--- config.mk ---
export PLATFORM = ihp-sg13g2
export DESIGN_NAME = mmio_timer_bank
export DESIGN_NICKNAME = d
export VERILOG_FILES = /design/src/rtl/timer_pkg.sv /design/src/rtl/timer_channel.sv /design/src/rtl/mmio_timer_bank.sv
export SDC_FILE = /design/constraint.sdc
export NUM_CORES = 1
export LEC_CHECK = 0
export BUFFER_PORTS_ARGS = -buffer_cell sg13g2_buf_1
export CAP_MARGIN = 20
export CORE_MARGIN = 20
export CORE_UTILIZATION = 25
export DETAILED_ROUTE_END_ITERATION = 16
export GPL_TIMING_DRIVEN = 0
export REMOVE_ABC_BUFFERS = 1
export SYNTH_ARGS = -nofsm -noshare
export SYNTH_HDL_FRONTEND = slang
export SYNTH_SLANG_ARGS = --single-unit
--- constraint.sdc ---
create_clock -name clk -period 4.32 [get_ports clk]
set_input_delay 0.648 -clock clk [delete_from_list [all_inputs] [get_ports clk]]
set_output_delay 0.648 -clock clk [all_outputs]
set_load 0.01 [all_outputs]
--- src/rtl/timer_pkg.sv ---
// Shared definitions for the MMIO timer bank: register map, CTRL fields, modes, channel states.
package timer_pkg;

    // Register offsets within a channel's 16-byte slot, as word index addr[3:2]
    localparam logic [1:0] REG_CTRL   = 2'd0;
    localparam logic [1:0] REG_PRESET = 2'd1;
    localparam logic [1:0] REG_COUNT  = 2'd2;
    localparam logic [1:0] REG_STATUS = 2'd3;

    // CTRL bit positions
    localparam int CTRL_EN      = 0;
    localparam int CTRL_MODE_LO = 1;
    localparam int CTRL_MODE_HI = 2;
    localparam int CTRL_IM      = 3;

    // MODE encodings; any value other than MODE_RELOAD behaves as one-shot
    localparam logic [1:0] MODE_ONESHOT = 2'b00;
    localparam logic [1:0] MODE_RELOAD  = 2'b01;

    typedef enum logic [1:0] {
        ST_IDLE,
        ST_LOAD,
        ST_CNT,
        ST_INT
    } ch_state_e;

    function automatic logic mode_is_reload(input logic [1:0] mode);
        return mode == MODE_RELOAD;
    endfunction

endpackage

--- src/rtl/timer_channel.sv ---
// One timer channel: CTRL/PRESET/COUNT/PEND registers, the channel FSM and the irq flop.
module timer_channel
    import timer_pkg::*;
#(
    parameter int CW = 32
) (
    input  logic          clk,
    input  logic          reset,
    input  logic          we_ctrl,
    input  logic          we_preset,
    input  logic          we_status,
    input  logic [31:0]   wdata,
    output logic [31:0]   ctrl_rd,
    output logic [CW-1:0] preset,
    output logic [CW-1:0] count,
    output logic          pend,
    output logic          irq
);

    ch_state_e     state_q, state_d;
    logic          en_q, en_d;
    logic [1:0]    mode_q, mode_d;
    logic          im_q, im_d;
    logic [CW-1:0] preset_q, preset_d;
    logic [CW-1:0] count_q, count_d;
    logic          pend_q, pend_d;
    logic          irq_q, irq_d;
    logic          en_go;
    logic          pend_set;
    logic          unused_wdata;

    // Upper write-data bits beyond the implemented fields are don't-care
    assign unused_wdata = ^wdata;

    // Next-state logic: FSM first, then bus writes so a CTRL write overrides INT's EN clear
    always_comb begin
        state_d  = state_q;
        en_d     = en_q;
        mode_d   = mode_q;
        im_d     = im_q;
        preset_d = preset_q;
        count_d  = count_q;
        pend_set = 1'b0;
        // A CTRL write this cycle takes effect immediately for start/stop decisions
        en_go    = we_ctrl ? wdata[CTRL_EN] : en_q;

        case (state_q)
            ST_IDLE: begin
                if (en_go) state_d = ST_LOAD;
            end
            ST_LOAD: begin
                count_d = preset_q;
                state_d = ST_CNT;
            end
            ST_CNT: begin
                if (!en_go) begin
                    state_d = ST_IDLE;
                end else if (count_q <= CW'(1)) begin
                    count_d  = '0;
                    pend_set = 1'b1;
                    state_d  = ST_INT;
                end else begin
                    count_d = count_q - CW'(1);
                end
            end
            ST_INT: begin
                if (mode_is_reload(mode_q)) begin
                    state_d = ST_LOAD;
                end else begin
                    en_d    = 1'b0;
                    state_d = ST_IDLE;
                end
            end
            default: state_d = ST_IDLE;
        endcase

        if (we_ctrl) begin
            en_d   = wdata[CTRL_EN];
            mode_d = wdata[CTRL_MODE_HI:CTRL_MODE_LO];
            im_d   = wdata[CTRL_IM];
        end
        if (we_preset) preset_d = wdata[CW-1:0];

        // Hardware set beats a simultaneous write-1-to-clear
        pend_d = pend_set | (pend_q & ~(we_status & wdata[0]));
        irq_d  = pend_q & im_q;
    end

    // Register update with synchronous reset taking priority over everything
    always_ff @(posedge clk) begin
        if (reset) begin
            state_q  <= ST_IDLE;
            en_q     <= 1'b0;
            mode_q   <= MODE_ONESHOT;
            im_q     <= 1'b0;
            preset_q <= '0;
            count_q  <= '0;
            pend_q   <= 1'b0;
            irq_q    <= 1'b0;
        end else begin
            state_q  <= state_d;
            en_q     <= en_d;
            mode_q   <= mode_d;
            im_q     <= im_d;
            preset_q <= preset_d;
            count_q  <= count_d;
            pend_q   <= pend_d;
            irq_q    <= irq_d;
        end
    end

    assign ctrl_rd = {28'b0, im_q, mode_q, en_q};
    assign preset  = preset_q;
    assign count   = count_q;
    assign pend    = pend_q;
    assign irq     = irq_q;

endmodule

--- src/rtl/mmio_timer_bank.sv ---
// Multi-channel programmable timer bank: address decode, channel array, read mux, irq OR.
module mmio_timer_bank
    import timer_pkg::*;
#(
    parameter int N_CH   = 2,
    parameter int CW     = 32,
    parameter int ADDR_W = 7
) (
    input  logic              clk,
    input  logic              reset,
    input  logic [ADDR_W-1:0] addr,
    input  logic              we,
    input  logic [31:0]       wdata,
    output logic [31:0]       rdata,
    output logic [N_CH-1:0]   irq,
    output logic              irq_any
);

    localparam int CH_W = ADDR_W - 4;

    logic [CH_W-1:0] ch_sel;
    logic [1:0]      reg_sel;
    logic [31:0]     ctrl_rd   [N_CH];
    logic [CW-1:0]   preset_rd [N_CH];
    logic [CW-1:0]   count_rd  [N_CH];
    logic [N_CH-1:0] pend_rd;
    logic            unused_addr;

    assign ch_sel      = addr[ADDR_W-1:4];
    assign reg_sel     = addr[3:2];
    assign unused_addr = ^addr[1:0];

    for (genvar i = 0; i < N_CH; i++) begin : g_ch
        logic hit;
        assign hit = we && (ch_sel == CH_W'(i));

        timer_channel #(.CW(CW)) u_ch (
            .clk       (clk),
            .reset     (reset),
            .we_ctrl   (hit && reg_sel == REG_CTRL),
            .we_preset (hit && reg_sel == REG_PRESET),
            .we_status (hit && reg_sel == REG_STATUS),
            .wdata     (wdata),
            .ctrl_rd   (ctrl_rd[i]),
            .preset    (preset_rd[i]),
            .count     (count_rd[i]),
            .pend      (pend_rd[i]),
            .irq       (irq[i])
        );
    end

    // Read mux; unpopulated channel slots read as zero
    always_comb begin
        rdata = '0;
        for (int i = 0; i < N_CH; i++) begin
            if (ch_sel == CH_W'(i)) begin
                case (reg_sel)
                    REG_CTRL:   rdata = ctrl_rd[i];
                    REG_PRESET: rdata = 32'(preset_rd[i]);
                    REG_COUNT:  rdata = 32'(count_rd[i]);
                    REG_STATUS: rdata = 32'(pend_rd[i]);
                    default:    rdata = '0;
                endcase
            end
        end
    end

    assign irq_any = |irq;

endmodule

* After elaboration in Yosys (flattened, before gate mapping)
Index checks and enable logic that the tools add are counted.
Cells by class: multiplexer cells 34, bitwise gates (word level) 10, order comparisons 2, reductions and logical operators 23, equality and inequality tests 20, $add $sub $neg 2
Operators with widths (number):
- $pmux 32 s4 | 2
- $mux 32 | 6
- $pmux 32 s2 | 2
- $le 32x1->1 const B | 2
- $sub 32x1->32 const B | 2
- $mux 1 | 16
- $pmux 2 s4 | 2
- $eq 2x2->1 const B | 6
- $mux 2 | 6
- $ne 2x1->1 const B | 6
- $reduce_and 2->1 | 6
- $eq 2x1->1 const B | 5
- $logic_and 1x1->1 | 8
- $reduce_bool 2->1 | 4
- $and 1x1->1 | 6
- $logic_not 2->1 | 3
- $ne 3x3->1 const B | 2
- $eq 3x1->1 const B | 1
- $logic_not 3->1 | 1
- $not 1->1 | 2
- $or 1x1->1 | 2
- $reduce_or 2->1 | 1
Word-level totals: input port bits 42, output and inout bits 35, register bits after elaboration 144

* Depth between registers and ports, before layout
depth in word-level cells 7, depth in mapped cells 12, gate-level depth less buffers 8

* Modules after synthesis
From an unflattened synthesis, not the netlist that was laid out.
Unflattened totals: cell total of the unflattened synthesis 1318, area, all modules 19002.3 um2
By module, submodules not included:
- timer_channel | cells an instance 490, area an instance 7314.8 um2, seq. area each 3527.2 um2, instances 2
- mmio_timer_bank | cells an instance 338, area an instance 4372.7 um2, seq. area each 0.0 um2, instances 1

* Worst setup path after synthesis
Ideal clock, no wire load.
path type input -> output, start point in addr[2], end point out rdata[3], cell stages on the path 9, path buffers 4, arrival 1539 ps, required time 3672 ps, path slack 2133 ps, cells stage by stage buf_4 > inv_1 > buf_1 > nor2_1 > buf_1 > buf_1 > a22oi_1 > nand2b_1 > o21ai_1
On the way: cells in the longest elaborated chain, start to end 4, elaborated cells between the ends (all ways) 8
Ends and longest elaborated chain:
- from (decl) | line mmio_timer_bank.sv:11 | input logic [ADDR_W-1:0] addr,
- $eq 2x2->1 (tied with other cells) | line mmio_timer_bank.sv:57 | case (reg_sel)
- $pmux 32 s4 | line mmio_timer_bank.sv:57
- $mux 32 | line mmio_timer_bank.sv:56 | if (ch_sel == CH_W'(i)) begin
- $mux 32 (*) | line mmio_timer_bank.sv:56
- to (decl) | line mmio_timer_bank.sv:14 | output logic [31:0] rdata,
Mark *: on every way between the ends. The rest lies on a longest branch, timed or not.

* Worst setup path after layout
start point in addr[3], end point out rdata[29]
The elaborated chain is that of the path after synthesis.

==> flow_summary.json <==
{
  "status": "finished with violations",
  "violations": "fanout limit",
  "post_cts_resized": 0,
  "yosysUniqueCellTypes": 36,
  "rsz0062_at_grt": "no",
  "area_growth_pct": 18.21,
  "antenna_cells": 0,
  "syn_area_per_cell_um2": 14.19,
  "hold_buffers": 0,
  "wl_mm": 48.27,
  "peakVddDrop_mv": 3.036,
  "grt_max_degree": 17,
  "hold_depth": 1,
  "grt-ovfl-total": 0,
  "synth-warning-count": 1,
  "maxCapViolCount": 0,
  "reg2reg_depth": 9,
  "synth-seq-cells": 144,
  "post_cts.repair.setup_buffers": 0,
  "total_power_mw": 3.589,
  "clockRootBuffer": "buf_8",
  "cts.sinks": 144,
  "num-fill-cells": 4420,
  "powerDensity_mw_per_mm2": 182.9,
  "design_area_mm2": 0.01962,
  "hold_end": "g_ch[1].u_ch.irq",
  "first_pass_iters": 5,
  "cts_tree": "built",
  "cp-startpoint": "addr[3]",
  "timing.rr.end": "g_ch[0].u_ch.count[4]",
  "cp_max_fo": 8,
  "seqCellArea_mm2": 0.007054,
  "initial_utilization_pct": 25.48,
  "fin_crit_sh_pct": 74.22,
  "slew_viol_final": 0,
  "yosys.area.top_type": "dfrbpq_1",
  "criticalPathCategory": "input port to output port",
  "tns_ns": 0,
  "leakagePower_nw": 2922,
  "finalHoldViolCount": 0,
  "r2r_slack_ns": 1.88,
  "cts_buffers": 49,
  "relSlewSlack_pct": 78.53,
  "clk_pin_slew_ns": 0.03,
  "grt_pass1_wl_mm": 71.78,
  "fin_cells": 1454,
  "io_buffers": 74,
  "worstPathArrival_ns": 2.56,
  "place_area_mm2": 0.01803,
  "htree_levels": 5,
  "synth_cells": 1170,
  "dp_hpwl_mm": 38.38,
  "synth_top_area_share_pct": 42.51,
  "die_area_mm2": 0.08861,
  "grtUsageTotal_pct": 7.081,
  "pin_count": 77,
  "die_y_um": 297.7,
  "hold_class": "flop to flop",
  "finalSetupViolCount": 0,
  "final_util_pct": 30.12,
  "drc": 0,
  "antenna_left": 0,
  "synth_area_leaders": "dfrbpq_1 (43%), nand2_1 (8.3%), a21oi_1 (7.4%)",
  "worstPathRequired_ns": 3.67,
  "worst_pin_slew_ns": 0.5384,
  "fin_nets": 1482,
  "fin_worst_skew_ns": 0.004129,
  "layout-drive-gt1-share_pct": 4.539,
  "multi_input_area_mm2": 0.008323,
  "gp_congestion": 0.5138,
  "seq_area_frac_synth_pct": 42.51,
  "synthesis.area_mm2": 0.01660,
  "antenna_found_initial": 0,
  "rows": 67,
  "worstSetupStartpointType": "input port",
  "finalCriticalPeriod_ns": 3.206,
  "detailroute.via_count": 9537,
  "drv_fanout": 1,
  "drtIter0Drc": 729,
  "clkLatencyLatePin_ns": 0.37,
  "synth_flop_cell": "dfrbpq_1",
  "coreArea_mm2": 0.06516,
  "dp.cells": 1389,
  "vias_per_cell": 6.559,
  "tap_cells": 0,
  "worstHoldStart": "g_ch[1].u_ch.im_q",
  "wl_per_cell_um": 33.20,
  "cp-end-kind": "output port",
  "cts_max_path_buffers": 3,
  "timing.fmax_ghz": 0.3119,
  "die_w_um": 297.7,
  "worstReg2RegStart": "g_ch[0].u_ch.count[4]",
  "grt_pass1_vias": 9435
}
==> per-stage QoR <==
step                setup WS (ns)  hold WS (ns)
floorplan                   1.263        0.2691
global placement          -0.6422        0.2886
detailed placement          1.054        0.2966
CTS                         1.150        0.3036
global route               0.9766        0.3289
finish                      1.114        0.3060
==> metal layers <==
metal   GRT usage [%]  vias up  routed length (µm)
Metal5              0        -                  72
Metal1              -     4659                   -
Metal3          11.92      419               22690
Metal4         0.3038       13                2796
Metal2          16.58     4446               22720
==> Yosys cell counts (all sizes together), types with 13 or more instances <==
library cell and instances:
or2 19, o21ai 113, dfrbpq 144, nand3 20, buf 127, nor3 29, a21oi 136, nor4 21
inv 25, nand2b 60, a22oi 106, nor2 58, a221oi 18, nand2 192, nor2b 13, and2 16
a21o 20
==> where the power goes <==
group	switching, mW	internal, mW
sequential	0.00516	1.82
clock	0.512	1.11
combinational	0.108	0.0365
total	0.625	2.96
==> cells in the final DEF, fill, tap and decap left out, types with 11 or more instances in the layout <==
master | synthesis | final
a21o_1 | 20 | 20
a21oi_1 | 135 | 135
a221oi_1 | 18 | 18
a22oi_1 | 106 | 106
and2_1 | 16 | 16
buf_1 | 89 | 203
buf_16 | 0 | 16
buf_8 | 2 | 33
dfrbpq_1 | 144 | 144
inv_1 | 25 | 41
mux2_1 | 12 | 12
nand2_1 | 190 | 190
nand2b_1 | 60 | 60
nand3_1 | 20 | 20
nand4_1 | 11 | 11
nor2_1 | 58 | 58
nor2b_1 | 13 | 13
nor3_1 | 27 | 27
nor4_2 | 11 | 11
o21ai_1 | 113 | 113
or2_1 | 19 | 19
tiehi | 1 | 144
==> area by class of cell <==
cell class	instances	share of cell area (%)
flip-flops and latches	144	35.95
tie cells	144	5.326
clock inverters	16	0.4438
clock buffers	49	7.665
multi-input cells	873	42.41
inverters	25	0.6935
repair buffers	203	7.508
==> worst max-delay path, stage by stage <==
cell     delay [ns]
buf_1          0.05
buf_1          0.19
buf_1          0.23
nor2b_1        0.31
buf_1          0.30
buf_1          0.25
a22oi_1        0.16
o21ai_1        0.26
buf_1          0.16
==> kinds of logic (layout without fill, tap and decap cells) <==
family | Yosys count | after routing | share of synthesized area (%)
xor+xnor | 3 | 3 | 0.2624
buf+inv | 152 | 293 | 7.325
other cells | 1 | 144 | 0.04373
mux | 14 | 14 | 1.771
simple gates | 463 | 463 | 24.41
flops | 144 | 144 | 42.51
compound gates | 393 | 393 | 23.68
==> how the worst max path moves through the flow <==
stage | to | cells after the start | slack (ns)
final | rdata[29] | 9 | 1.11
after global routing | rdata[28] | 10 | 0.98
after CTS | rdata[28] | 10 | 1.15
after detailed placement | g_ch[0].u_ch.count[13] | 16 | 1.05
after global placement | g_ch[0].u_ch.count[13] | 6 | -0.64
after floorplan | rdata[1] | 5 | 1.26
==> registers in the layout, summed over array words and instances, names as in the netlist <==
| name | flops |
|---|---|
| g_ch.u_ch.irq | 2 |
| g_ch.u_ch.state_q | 4 |
| g_ch.u_ch.en_q | 2 |
| g_ch.u_ch.count | 64 |
| g_ch.u_ch.mode_q | 4 |
| g_ch.u_ch.pend | 2 |
| g_ch.u_ch.im_q | 2 |
| g_ch.u_ch.preset | 64 |
No activity file was read; power rests on OpenSTA's default activity.
